`src/rtl/ice_uart_frame_rx.sv`:
```
// ice_uart_frame_rx
//
// Purpose:
//   Assembles ICE command frames from the byte stream delivered by the
//   host-side uart receiver. A frame on the wire is
//     [type][event_id][len][len payload bytes]
//   The three header bytes are held in registers. The payload is buffered in
//   an internal first-word-fall-through FIFO. The frame is presented to the
//   command dispatcher only after its last byte has arrived. If the gap
//   between two bytes of one frame reaches TIMEOUT, the partial frame is
//   discarded.
//
// Parameters:
//   DEPTH    payload FIFO depth in bytes (power of 2, >= 256)
//   TIMEOUT  maximum clk cycles allowed between two bytes of one frame
//
// Ports:
//   clk           system clock
//   reset         synchronous, active-high reset
//   rx_latch      one-cycle strobe: rx_data carries a received byte
//   rx_data       received byte
//   frm_valid     a complete frame is held; frm_type/frm_id/frm_len are stable
//   frm_type      frame type byte
//   frm_id        event id byte
//   frm_len       payload length (0..255)
//   pay_valid     a payload byte is available on pay_data
//   pay_data      payload byte at the FIFO head (0 when pay_valid is low)
//   pay_ready     consumer accepts pay_data
//   frm_ack       one-cycle strobe: consumer releases the held frame
//   err_overflow  one-cycle pulse: a byte arrived while a frame was held
//   err_timeout   one-cycle pulse: a partial frame was discarded
//   state_dbg     current parser state (debug observation only)
//
// Handshake:
//   A payload byte transfers on a rising clk edge where pay_valid and
//   pay_ready are both high. pay_valid only rises while a complete frame is
//   held, and it never drops without a transfer unless frm_ack releases the
//   frame. The producer side has no back-pressure: rx_latch is a strobe.

module ice_uart_frame_rx #(
  parameter int DEPTH   = 256,
  parameter int TIMEOUT = 20000
) (
  input  logic       clk,
  input  logic       reset,
  input  logic       rx_latch,
  input  logic [7:0] rx_data,
  output logic       frm_valid,
  output logic [7:0] frm_type,
  output logic [7:0] frm_id,
  output logic [7:0] frm_len,
  output logic       pay_valid,
  output logic [7:0] pay_data,
  input  logic       pay_ready,
  input  logic       frm_ack,
  output logic       err_overflow,
  output logic       err_timeout,
  output logic [2:0] state_dbg
);

  localparam int AW = $clog2(DEPTH);
  localparam int PW = AW + 1;
  localparam int TW = $clog2(TIMEOUT) + 1;
  localparam logic [TW-1:0] TO_LAST = TW'(TIMEOUT - 1);

  typedef enum logic [2:0] {
    S_IDLE     = 3'd0,
    S_GOT_TYPE = 3'd1,
    S_GOT_ID   = 3'd2,
    S_PAYLOAD  = 3'd3,
    S_HOLD     = 3'd4
  } state_t;

  state_t state, state_next;

  logic [7:0]    mem [DEPTH];
  logic [PW-1:0] wr_ptr, rd_ptr;
  logic [7:0]    cnt;
  logic [TW-1:0] idle_cnt;

  logic load_type, load_id, load_len, push, pop, flush;
  logic in_frame, timeout_hit, ovf;
  logic fifo_empty;

  // Pointers carry one extra bit so full and empty are distinguishable.
  // A frame never holds more than 255 bytes, so full is unreachable.
  assign fifo_empty = (wr_ptr == rd_ptr);

  // The inter-byte timer only runs while a frame is partially received.
  assign in_frame = (state == S_GOT_TYPE) || (state == S_GOT_ID) ||
                    (state == S_PAYLOAD);

  // A byte arriving on the expiry cycle keeps the frame alive.
  assign timeout_hit = in_frame && !rx_latch && (idle_cnt == TO_LAST);

  always_comb begin
    state_next = state;
    load_type  = 1'b0;
    load_id    = 1'b0;
    load_len   = 1'b0;
    push       = 1'b0;
    flush      = 1'b0;
    ovf        = 1'b0;
    case (state)
      S_IDLE: begin
        if (rx_latch) begin
          load_type  = 1'b1;
          state_next = S_GOT_TYPE;
        end
      end
      S_GOT_TYPE: begin
        if (rx_latch) begin
          load_id    = 1'b1;
          state_next = S_GOT_ID;
        end else if (timeout_hit) begin
          flush      = 1'b1;
          state_next = S_IDLE;
        end
      end
      S_GOT_ID: begin
        if (rx_latch) begin
          load_len   = 1'b1;
          state_next = (rx_data == 8'd0) ? S_HOLD : S_PAYLOAD;
        end else if (timeout_hit) begin
          flush      = 1'b1;
          state_next = S_IDLE;
        end
      end
      S_PAYLOAD: begin
        if (rx_latch) begin
          push = 1'b1;
          // frm_len is at least 1 here, so len-1 does not underflow.
          if (cnt == frm_len - 8'd1) begin
            state_next = S_HOLD;
          end
        end else if (timeout_hit) begin
          flush      = 1'b1;
          state_next = S_IDLE;
        end
      end
      S_HOLD: begin
        // While a frame is held, incoming bytes are dropped.
        // This includes the cycle on which the frame is released.
        ovf = rx_latch;
        if (frm_ack) begin
          flush      = 1'b1;
          state_next = S_IDLE;
        end
      end
      default: begin
        state_next = S_IDLE;
      end
    endcase
  end

  // A release on the same cycle supersedes a pop; the flush empties the FIFO.
  assign pop = (state == S_HOLD) && !fifo_empty && pay_ready && !frm_ack;

  always_ff @(posedge clk) begin
    if (reset) begin
      state        <= S_IDLE;
      frm_type     <= 8'd0;
      frm_id       <= 8'd0;
      frm_len      <= 8'd0;
      cnt          <= 8'd0;
      wr_ptr       <= '0;
      rd_ptr       <= '0;
      idle_cnt     <= '0;
      err_overflow <= 1'b0;
      err_timeout  <= 1'b0;
    end else begin
      state        <= state_next;
      err_overflow <= ovf;
      err_timeout  <= timeout_hit;

      if (load_type) begin
        frm_type <= rx_data;
      end
      if (load_id) begin
        frm_id <= rx_data;
      end
      if (load_len) begin
        frm_len <= rx_data;
        cnt     <= 8'd0;
      end else if (push) begin
        cnt <= cnt + 8'd1;
      end

      if (push) begin
        wr_ptr <= wr_ptr + PW'(1);
      end

      // Flushing discards whatever is left of the current frame.
      // No push can coincide with a flush.
      if (flush) begin
        rd_ptr <= wr_ptr;
      end else if (pop) begin
        rd_ptr <= rd_ptr + PW'(1);
      end

      if (rx_latch || !in_frame || timeout_hit) begin
        idle_cnt <= '0;
      end else begin
        idle_cnt <= idle_cnt + TW'(1);
      end
    end
  end

  // Payload storage needs no reset; validity is tracked by the pointers.
  always_ff @(posedge clk) begin
    if (push) begin
      mem[wr_ptr[AW-1:0]] <= rx_data;
    end
  end

  assign frm_valid = (state == S_HOLD);
  assign pay_valid = (state == S_HOLD) && !fifo_empty;
  // The data is gated so that pay_data reads 0 whenever nothing is offered,
  // including straight after reset when the storage is uninitialised.
  assign pay_data  = pay_valid ? mem[rd_ptr[AW-1:0]] : 8'd0;
  assign state_dbg = state;

endmodule
```
`config.mk`:
```
export PLATFORM = ihp-sg13g2
export DESIGN_NAME = ice_uart_frame_rx
export DESIGN_NICKNAME = d
export VERILOG_FILES = /design/src/rtl/ice_uart_frame_rx.sv
export SDC_FILE = /design/constraint.sdc
export NUM_CORES = 2
export LEC_CHECK = 0
export BUFFER_PORTS_ARGS = -buffer_cell sg13g2_buf_2
export CAP_MARGIN = 10
export CORE_MARGIN = 20
export CORE_UTILIZATION = 30
export CTS_CLUSTER_SIZE = 8
export DETAILED_ROUTE_END_ITERATION = 10
export HOLD_SLACK_MARGIN = 0.02
export PLACE_DENSITY = 0.52
export SYNTH_ARGS = -nofsm -noshare
export SYNTH_HDL_FRONTEND = slang
export SYNTH_SLANG_ARGS = --single-unit
```
`constraint.sdc`:
```
create_clock -name clk -period 2.4 [get_ports clk]
set_input_delay 0 -clock clk [delete_from_list [all_inputs] [get_ports clk]]
set_output_delay 0 -clock clk [all_outputs]
set_load 0.01 [all_outputs]
```
`ihp-sg13g2_excerpts/config.mk`:
```
# Some lines of ihp-sg13g2/config.mk
# The design's config.mk overrides what is set with ?=.
export DONT_USE_CELLS += \
sg13g2_lgcp_1 \
sg13g2_sighold \
sg13g2_slgcp_1 \
sg13g2_dfrbp_2
export MIN_ROUTING_LAYER    ?= Metal2
export MAX_ROUTING_LAYER    ?= Metal5
```
`ihp-sg13g2_excerpts/tech.lef`:
```
# Some lines of ihp-sg13g2/lef/sg13g2_tech.lef
LAYER Metal2
  TYPE ROUTING ;
  DIRECTION VERTICAL ;
  PITCH 0.48 ;
  WIDTH 0.20 ;
END Metal2
LAYER Metal3
  TYPE ROUTING ;
  DIRECTION HORIZONTAL ;
  PITCH 0.42 ;
  WIDTH 0.20 ;
END Metal3
LAYER Metal4
  TYPE ROUTING ;
  DIRECTION VERTICAL ;
  PITCH 0.48 ;
  WIDTH 0.20 ;
END Metal4
LAYER Metal5
  TYPE ROUTING ;
  DIRECTION HORIZONTAL ;
  PITCH 0.42 ;
  WIDTH 0.20 ;
END Metal5
# Some lines of ihp-sg13g2/lef/sg13g2_stdcell.lef
SITE CoreSite
  CLASS CORE ;
  SIZE 0.48 BY 3.78 ;
END CoreSite
```
`ihp-sg13g2_excerpts/setRC.tcl`:
```
# Some lines of ihp-sg13g2/setRC.tcl
# kohm/um and pF/um, for estimates until the routed wires are extracted.
set_layer_rc -layer Metal2 -resistance 2.53519E-03 -capacitance 1.69121E-04
set_layer_rc -layer Metal3 -resistance 1.54329E-03 -capacitance 1.82832E-04
set_layer_rc -layer Metal4 -resistance 6.31424E-04 -capacitance 1.66454E-04
set_layer_rc -layer Metal5 -resistance 6.84051E-04 -capacitance 8.57431E-05
set_wire_rc -signal -resistance 2.07259E-03 -capacitance 1.73072E-04
set_wire_rc -clock -resistance 2.48603E-03 -capacitance 1.44812E-04
```
`ihp-sg13g2_excerpts/cells.lib`:
```
/* An excerpt, not the whole library; the values are those that the flow read. It holds, for a
   selection of cell families, the type with the most total area after synthesis. Some cells of the
   worst setup path after layout are included. Some of that path's arcs have their delay table, with
   only the index points near the path's slews and loads. Of an arc's conditions, only those that
   set its delay on the path are kept. Further tables are examples, with their first few index
   points only. Everything else is left out. */
/* ihp-sg13g2/lib/sg13g2_stdcell_typ_1p20V_25C.lib */
library (sg13g2_stdcell_typ_1p20V_25C) {
  delay_model : table_lookup;
  capacitive_load_unit (1,pf);
  leakage_power_unit : "1pW";
  time_unit : "1ns";
  voltage_unit : "1V";
  input_threshold_pct_fall : 50;
  input_threshold_pct_rise : 50;
  nom_temperature : 25;
  nom_voltage : 1.2;
  output_threshold_pct_fall : 50;
  output_threshold_pct_rise : 50;
  slew_lower_threshold_pct_fall : 20;
  slew_lower_threshold_pct_rise : 20;
  slew_upper_threshold_pct_fall : 80;
  slew_upper_threshold_pct_rise : 80;
  operating_conditions (sg13g2_stdcell_typ_1p20V_25C) {
    process : 1;
    temperature : 25;
    voltage : 1.2;
  }
  power_lut_template (POWER_7x7ds1) {
    variable_1 : input_transition_time;
    variable_2 : total_output_net_capacitance;
  }
  lu_table_template (TIMING_DELAY_7x7ds1) {
    variable_1 : input_net_transition;
    variable_2 : total_output_net_capacitance;
  }
  power_lut_template (passive_POWER_7x1ds1) {
    variable_1 : input_transition_time;
  }
  cell (sg13g2_a221oi_1) {
    area : 14.5152;
    pin (Y) {
      direction : "output";
      function : "!((A1*A2)+(B1*B2)+C1)";
      timing () {
        related_pin : "B2";
        timing_sense : negative_unate;
        timing_type : combinational;
        when : "(A1 * !A2 * B1 * !C1)";
        cell_fall (TIMING_DELAY_7x7ds1) {
          index_1 ("0.3294, 0.6408");
          index_2 ("0.001, 0.0234, 0.039");
          values ( \
            "0.129374, 0.268733, 0.343758", \
            "0.1694, 0.353987, 0.444873" \
          );
        }
      }
    }
    pin (A1) {
      direction : "input";
      capacitance : 0.00296655;
      rise_capacitance : 0.00294125;
      fall_capacitance : 0.00299185;
    }
    pin (A2) {
      direction : "input";
      capacitance : 0.00300247;
      rise_capacitance : 0.00305076;
      fall_capacitance : 0.00295419;
    }
    pin (B1) {
      direction : "input";
      capacitance : 0.00292453;
      rise_capacitance : 0.00291621;
      fall_capacitance : 0.00293285;
    }
    pin (B2) {
      direction : "input";
      capacitance : 0.00302059;
      rise_capacitance : 0.00308525;
      fall_capacitance : 0.00295594;
    }
    pin (C1) {
      direction : "input";
      capacitance : 0.0028559;
      rise_capacitance : 0.00293337;
      fall_capacitance : 0.00277843;
    }
  }
  cell (sg13g2_buf_16) {
    area : 45.36;
    pin (X) {
      direction : "output";
      function : "A";
      timing () {
        related_pin : "A";
        timing_sense : positive_unate;
        timing_type : combinational;
        cell_fall (TIMING_DELAY_7x7ds1) {
          index_1 ("0.0186, 0.0966, 0.174");
          index_2 ("0.001, 0.3744, 0.624");
          values ( \
            "0.0631229, 0.12956, 0.165312", \
            "0.100157, 0.167888, 0.203552", \
            "0.124746, 0.194519, 0.230303" \
          );
        }
      }
    }
    pin (A) {
      direction : "input";
      capacitance : 0.0170499;
      rise_capacitance : 0.0173358;
      fall_capacitance : 0.016764;
    }
  }
  cell (sg13g2_buf_4) {
    area : 14.5152;
    cell_leakage_power : 337.354;
    pin (X) {
      direction : "output";
      function : "A";
    }
    pin (A) {
      direction : "input";
      capacitance : 0.00370215;
      rise_capacitance : 0.0038592;
      fall_capacitance : 0.00354511;
    }
  }
  cell (sg13g2_buf_8) {
    area : 23.5872;
    pin (X) {
      direction : "output";
      function : "A";
      timing () {
        related_pin : "A";
        timing_sense : positive_unate;
        timing_type : combinational;
        cell_fall (TIMING_DELAY_7x7ds1) {
          index_1 ("0.0186, 0.0966, 0.174");
          index_2 ("0.001, 0.1872");
          values ( \
            "0.0630408, 0.128584", \
            "0.100198, 0.166951", \
            "0.124937, 0.193854" \
          );
        }
      }
    }
    pin (A) {
      direction : "input";
      capacitance : 0.00856578;
      rise_capacitance : 0.00870885;
      fall_capacitance : 0.00842272;
    }
  }
  cell (sg13g2_dfrbpq_1) {
    area : 48.9888;
    cell_leakage_power : 510.516;
    pin (Q) {
      direction : "output";
      function : "IQ";
    }
    pin (CLK) {
      direction : "input";
      capacitance : 0.00276968;
      rise_capacitance : 0.00296935;
      fall_capacitance : 0.00253673;
      internal_power () {
        rise_power (passive_POWER_7x1ds1) {
          index_1 ("0.0186, 0.0966, 0.174");
          values ( \
            "0.0110468, 0.0106605, 0.0106869" \
          );
        }
      }
    }
    pin (D) {
      direction : "input";
      capacitance : 0.00141962;
      rise_capacitance : 0.00140953;
      fall_capacitance : 0.00142972;
    }
    pin (RESET_B) {
      direction : "input";
      capacitance : 0.00508666;
      rise_capacitance : 0.00509659;
      fall_capacitance : 0.00507838;
    }
    ff (IQ,IQN) {
      clear : "RESET_B'";
      clocked_on : "CLK";
      next_state : "D";
    }
  }
  cell (sg13g2_dfrbpq_2) {
    area : 50.8032;
    pin (Q) {
      direction : "output";
      function : "IQ";
      timing () {
        related_pin : "CLK";
        timing_sense : non_unate;
        timing_type : rising_edge;
        cell_fall (TIMING_DELAY_7x7ds1) {
          index_1 ("0.0186, 0.0966");
          index_2 ("0.001, 0.0468, 0.078");
          values ( \
            "0.166796, 0.229169, 0.264228", \
            "0.204373, 0.266674, 0.301771" \
          );
        }
      }
    }
    pin (CLK) {
      direction : "input";
      capacitance : 0.00277906;
      rise_capacitance : 0.00297907;
      fall_capacitance : 0.00254571;
    }
    pin (D) {
      direction : "input";
      capacitance : 0.00142328;
      rise_capacitance : 0.00141333;
      fall_capacitance : 0.00143324;
    }
    pin (RESET_B) {
      direction : "input";
      capacitance : 0.00513072;
      rise_capacitance : 0.00514108;
      fall_capacitance : 0.00512209;
    }
    ff (IQ,IQN) {
      clear : "RESET_B'";
      clocked_on : "CLK";
      next_state : "D";
    }
  }
  cell (sg13g2_mux2_1) {
    area : 18.144;
    cell_leakage_power : 246.339;
    pin (X) {
      direction : "output";
      function : "(!S*A0)+(S*A1)";
      internal_power () {
        related_pin : "S";
        rise_power (POWER_7x7ds1) {
          index_1 ("0.0186, 0.0966, 0.174");
          index_2 ("0.001, 0.0234");
          values ( \
            "0.00907677, 0.00945737", \
            "0.00898543, 0.00934673", \
            "0.00895423, 0.00924473" \
          );
        }
      }
    }
    pin (A0) {
      direction : "input";
      capacitance : 0.00278055;
      rise_capacitance : 0.00282301;
      fall_capacitance : 0.00273808;
    }
    pin (A1) {
      direction : "input";
      capacitance : 0.00288461;
      rise_capacitance : 0.0029269;
      fall_capacitance : 0.00284232;
    }
    pin (S) {
      direction : "input";
      capacitance : 0.00505031;
      rise_capacitance : 0.00509659;
      fall_capacitance : 0.00500403;
    }
  }
  cell (sg13g2_mux4_1) {
    area : 38.1024;
    pin (X) {
      direction : "output";
      function : "(A0*(!S0*!S1))+(A1*(S0*!S1))+(A2*(!S0*S1))+(A3*(S0*S1))";
      timing () {
        related_pin : "S0";
        timing_sense : negative_unate;
        timing_type : combinational;
        when : "(A2 * !A3 * S1)";
        cell_rise (TIMING_DELAY_7x7ds1) {
          index_1 ("0.0186, 0.0966, 0.174");
          index_2 ("0.001, 0.0234");
          values ( \
            "0.175779, 0.256402", \
            "0.21308, 0.294029", \
            "0.238237, 0.318773" \
          );
        }
      }
    }
    pin (A0) {
      direction : "input";
      capacitance : 0.0027824;
      rise_capacitance : 0.00282588;
      fall_capacitance : 0.00273892;
    }
    pin (A1) {
      direction : "input";
      capacitance : 0.00275974;
      rise_capacitance : 0.00280055;
      fall_capacitance : 0.00271894;
    }
    pin (A2) {
      direction : "input";
      capacitance : 0.00278105;
      rise_capacitance : 0.0028228;
      fall_capacitance : 0.0027393;
    }
    pin (A3) {
      direction : "input";
      capacitance : 0.00284281;
      rise_capacitance : 0.00288339;
      fall_capacitance : 0.00280222;
    }
    pin (S0) {
      direction : "input";
      capacitance : 0.00824878;
      rise_capacitance : 0.00983066;
      fall_capacitance : 0.0066669;
    }
    pin (S1) {
      direction : "input";
      capacitance : 0.00501805;
      rise_capacitance : 0.0050733;
      fall_capacitance : 0.0049628;
    }
  }
  cell (sg13g2_nand2_1) {
    area : 7.2576;
    cell_leakage_power : 81.2456;
    pin (Y) {
      direction : "output";
      function : "!(A*B)";
    }
    pin (A) {
      direction : "input";
      capacitance : 0.00288593;
      rise_capacitance : 0.00292764;
      fall_capacitance : 0.00284422;
    }
    pin (B) {
      direction : "input";
      capacitance : 0.00297812;
      rise_capacitance : 0.00309603;
      fall_capacitance : 0.0028602;
    }
  }
  cell (sg13g2_nor2_1) {
    area : 7.2576;
    pin (Y) {
      direction : "output";
      function : "!(A+B)";
      timing () {
        related_pin : "B";
        timing_sense : negative_unate;
        timing_type : combinational;
        cell_fall (TIMING_DELAY_7x7ds1) {
          index_1 ("0.0966, 0.174");
          index_2 ("0.001, 0.0234");
          values ( \
            "0.0431965, 0.119781", \
            "0.0545436, 0.154157" \
          );
        }
      }
    }
    pin (A) {
      direction : "input";
      capacitance : 0.00304068;
      rise_capacitance : 0.00301218;
      fall_capacitance : 0.00306918;
    }
    pin (B) {
      direction : "input";
      capacitance : 0.00291906;
      rise_capacitance : 0.00299277;
      fall_capacitance : 0.00284534;
    }
  }
}
```
# ---- Cells and area after synthesis, for the excerpt's cell types
# cell_type count total_area_um2
set synth_cells_by_type {}
lappend synth_cells_by_type {dfrbpq_1 2127 104199.2}
lappend synth_cells_by_type {mux2_1 2130 38646.7}
lappend synth_cells_by_type {mux4_1 534 20346.7}
lappend synth_cells_by_type {buf_4 252 3657.8}
lappend synth_cells_by_type {buf_8 129 3042.7}
lappend synth_cells_by_type {nand2_1 226 1640.2}
lappend synth_cells_by_type {nor2_1 204 1480.6}
lappend synth_cells_by_type {a221oi_1 43 624.2}
lappend synth_cells_by_type {buf_16 6 272.2}
lappend synth_cells_by_type {{types not in the excerpt (31)} 1183 10817.9}
lappend synth_cells_by_type {{all cells} 6834 184728.2}

# ---- Worst setup path after layout, arc by arc
# Loads are pin plus wire capacitance. Wire resistance can move a delay away from a plain table lookup.
dict set report layout_launch {
  path_type {reg-to-output}
  launch_clk_at_ns 0.4596
}
# cell_type pins edge_in_out wire_delay_in_ns in_slew_ns output_load_pF cell_delay_ns t_out_ns
set layout_arcs {}
lappend layout_arcs {dfrbpq_2 {CLK -> Q} {rise -> fall} 0.0000 0.0267 0.0373 0.2198 0.6794}
lappend layout_arcs {buf_16 {A -> X} {fall -> fall} 0.0005 0.0698 0.1163 0.1053 0.7852}
lappend layout_arcs {buf_1 {A -> X} {fall -> fall} 0.0048 0.0394 0.0112 0.0867 0.8768}
lappend layout_arcs {buf_8 {A -> X} {fall -> fall} 0.0001 0.0436 0.0575 0.0941 0.9710}
lappend layout_arcs {buf_8 {A -> X} {fall -> fall} 0.0020 0.0367 0.0433 0.0863 1.0593}
lappend layout_arcs {mux4_1 {S0 -> X} {fall -> rise} 0.0008 0.0311 0.0160 0.2358 1.2959}
lappend layout_arcs {mux4_1 {A2 -> X} {rise -> rise} 0.0004 0.0843 0.0248 0.2554 1.5518}
lappend layout_arcs {nor2_1 {B -> Y} {rise -> fall} 0.0009 0.1176 0.0058 0.0640 1.6166}
lappend layout_arcs {a221oi_1 {C1 -> Y} {fall -> rise} 0.0001 0.0798 0.0472 0.4255 2.0422}
lappend layout_arcs {a221oi_1 {B2 -> Y} {rise -> fall} 0.0029 0.6334 0.0099 0.2416 2.2867}
lappend layout_arcs {buf_2 {A -> X} {fall -> fall} 0.0002 0.1721 0.0078 0.1302 2.4171}
lappend layout_arcs {a221oi_1 {B1 -> Y} {fall -> rise} 0.0001 0.0308 0.0179 0.2514 2.6686}
lappend layout_arcs {buf_4 {A -> X} {rise -> rise} 0.0004 0.2802 0.0401 0.2063 2.8752}
lappend layout_arcs {buf_8 {A -> X} {rise -> rise} 0.0023 0.0640 0.0129 0.0826 2.9601}
dict set report layout_capture {
  arrival_ns 2.9603
  required_time_ns 2.4000
  path_slack_ns -0.5603
}

==> insert_results.sql <==
INSERT INTO impl_metrics (metric_group, metric, value, unit) VALUES
('global_route', 'global_route.overflow_total', '0', ''),
('timing', 'final.hold.worst_slack', '250', 'ps'),
('worst_setup_path', 'path_cells', 'buf_16 > buf_1 > buf_8 > buf_8 > mux4_1 > mux4_1 > nor2_1 > a221oi_1 > a221oi_1 > buf_2 > a221oi_1 > buf_4 > buf_8', ''),
('status', 'failed_checks', 'setup timing', ''),
('power_and_ir_drop', 'ir_worst_vdd', '8.88', 'mV'),
('logic_synthesis', 'synth.top_cell.area_share', '56.4', '%'),
('clock_tree', 'number_of_sinks_on_the_clock_net', '2127', ''),
('worst_setup_path', 'endpoint_type_of_the_worst_setup_path', 'primary output', ''),
('worst_setup_path', 'arrival', '2960', 'ps'),
('clock_tree', 'htreeDepth', '6', ''),
('worst_setup_path', 'path_class', 'reg -> out', ''),
('logic_synthesis', 'synth.largest_area_cell', 'sg13g2_dfrbpq_1', ''),
('worst_setup_path', 'required', '2400', 'ps'),
('worst_hold_path', 'hp-class', 'in -> reg', ''),
('layout', 'layout-drive-gt1-share', '11.7', '%'),
('timing', 'finClkSkew', '12.0', 'ps'),
('timing', 'grt_setup_unrepaired', 'yes', ''),
('place', 'place.port_buffers', '51', ''),
('timing', 'setup_tns', '-3190', 'ps'),
('global_route', 'antenna_found_initial', '3', ''),
('clock_tree', 'cts-root-to-sink-buffers', '4', ''),
('timing', 'worst_slack', '-560', 'ps'),
('clock_tree', 'clk_pin_slew_worst_paths', '30', 'ps'),
('logic_synthesis', 'synth.cell_area', '185000', 'um2'),
('routing', 'drc', '0', ''),
('clock_tree', 'clock_tree.root_cell', 'sg13g2_buf_16', ''),
('timing', 'timing.max_slew.rel_slack', '73.9', '%'),
('floorplan', 'taps_inserted', '0', ''),
('power_and_ir_drop', 'switching_power', '13000', 'uW'),
('routing', 'antenna_left', '0', ''),
('floorplan', 'die-area', '680000', 'um2'),
('power_and_ir_drop', 'power', '85300', 'uW'),
('layout', 'postLayoutCellArea', '222000', 'um2'),
('timing', 'fmaxAchievable', '338', 'MHz'),
('timing', 'finalHoldViolations', '0', ''),
('global_route', 'pin_count_of_the_biggest_net_entering_global_routing', '9', ''),
('worst_setup_path', 'crit_slowest_cell', 'sg13g2_a221oi_1', ''),
('logic_synthesis', 'synthFlopType', 'sg13g2_dfrbpq_1', ''),
('layout', 'postLayoutCoreUtil', '36.4', '%'),
('place', 'gpl.final_weighted_congestion', '0.468', ''),
('worst_setup_path', 'startpoint_type_of_the_worst_setup_path', 'flip-flop', ''),
('worst_setup_path', 'critical_path.n_buffers_inverters', '7', ''),
('layout', 'fill_cells', '36700', ''),
('power_and_ir_drop', 'netSwitchingFraction', '15.2', '%'),
('power_and_ir_drop', 'pwr_density_cell', '384', 'nW/um2'),
('floorplan', 'die-height', '825', 'um'),
('timing', 'final.period_utilization', '123', '%'),
('routing', 'route.final.wire_length', '439', 'mm'),
('routing', 'detailroute.via_count', '60500', ''),
('global_route', 'grtUsageTotal', '8.07', '%'),
('clock_tree', 'cts_inserted_buffers', '340', ''),
('routing', 'detailedRoute.firstPassIterationCount', '5', ''),
('logic_synthesis', 'synth_seq_cells', '2127', ''),
('power_and_ir_drop', 'pwr-share-comb', '1.7', '%'),
('timing', 'finalMaxSlewViolations', '0', ''),
('layout', 'seq_area', '104000', 'um2'),
('routing', 'routed-wl-metal3', '205', 'mm'),
('global_route', 'first_pass_grt_wire_length', '612', 'mm'),
('floorplan', 'io-pin-count', '52', ''),
('clock_tree', 'cts_tree', 'done', ''),
('logic_synthesis', 'post_synth_num_cell_types', '40', ''),
('logic_synthesis', 'average_size_of_a_mapped_cell', '27.0', 'um2'),
('status', 'status', 'finished with violations', ''),
('timing', 'drv_fanout', '0', ''),
('place', 'post_dp_cell_area', '202000', 'um2'),
('routing', 'routed_via_density', '6.14', ''),
('global_route', 'grt_pass1_vias', '66700', ''),
('floorplan', 'area_of_the_core', '611000', 'um2'),
('power_and_ir_drop', 'p_int', '72300', 'uW'),
('power_and_ir_drop', 'power_frac_seq', '56.5', '%'),
('timing', 'report.final.setup_viol', '25', '');
==> kinds of logic after synthesis <==
group	Yosys count	share of synthesized area (%)
AO/OA/AOI/OAI	327	1.83
XOR/XNOR	48	0.377
buffers and inverters	880	5.83
flip-flops	2127	56.4
multiplexers	2664	31.9
other	1	0.00393
AND/OR/NAND/NOR	787	3.62
==> cell usage after synthesis (44+ instances only) <==
master           number
sg13g2_nor2_1       204
sg13g2_buf_1        323
sg13g2_nand2b_1      72
sg13g2_nand2_2       74
sg13g2_dfrbpq_1    2127
sg13g2_buf_8        129
sg13g2_mux4_1       534
sg13g2_buf_2        140
sg13g2_nand2_1      226
sg13g2_buf_4        252
sg13g2_o21ai_1      101
sg13g2_nand3_1       44
sg13g2_a21oi_1       91
sg13g2_mux2_1      2130
sg13g2_a22oi_1       83
==> sequential cells by signal, indices dropped and copies added, names as in the netlist, named ones only <==
signal and count:
err_overflow 1, frm_id 8, rd_ptr 9, cnt 8
mem 2048, wr_ptr 9, idle_cnt 16, state_dbg 3
frm_len 8, frm_type 8, err_timeout 1
==> tightest hold or removal path, stage by stage <==
cell and delay, ps:
sg13g2_dlygate4sd3_1 360, sg13g2_buf_2 150, sg13g2_mux2_1 150
==> what timing repair did <==
item	4_1_cts	5_1_grt
pin swaps	39	48
endpoints found under the setup margin	8	9
endpoints found under the hold margin	260	0
hold buffers	20	0
setup buffers	19	26
gates resized for setup	162	99
==> path summary, 6_finish.rpt <==
kind              slack [ps]     endpoint  cells after the start        start
setup / recovery        -560  pay_data[4]                     13    flip-flop
hold / removal           250  mem[196][0]                      3   rx_data[0]
setup reg to reg         180    rd_ptr[2]                      9    wr_ptr[4]
hold reg to reg          300  frm_type[2]                      2  frm_type[2]
==> through the flow <==
stage / setup WS (ps) / cells
after floorplan: 818 / 8960
after global placement: -599 / 9394
after detailed placement: -494 / 9394
after CTS: -873 / 9827
after global routing: -922 / 9849
final: -560 / 9850
==> power by group through the flow <==
stage	clock, uW	sequential [uW]	combinational, uW
floorplan	0	48600	903
global placement	0	48600	1390
detailed placement	0	48600	1410
CTS	35800	48200	1430
global route	37100	48200	1660
finish	35600	48200	1460
==> layer usage <==
metal | up-vias | GRT usage [%] | part of all wire, %
Metal5 | - | 0.0285 | 0.11
Metal4 | 10 | 0.123 | 1.5
Metal2 | 29000 | 18.7 | 52
Metal3 | 685 | 13.9 | 47
Metal1 | 30900 | - | -
==> layout make-up <==
type / instances / share of cell area, %
repair buffers: 1342 / 6.54
flip-flops and latches: 2127 / 46.9
clock buffers: 393 / 8.02
clock inverters: 4 / 0.0139
multi-input cells: 3826 / 31.5
inverters: 30 / 0.0833
tie cells: 2127 / 6.95
diodes: 1 / 0.00245
Power figures use the tool's default switching activity.
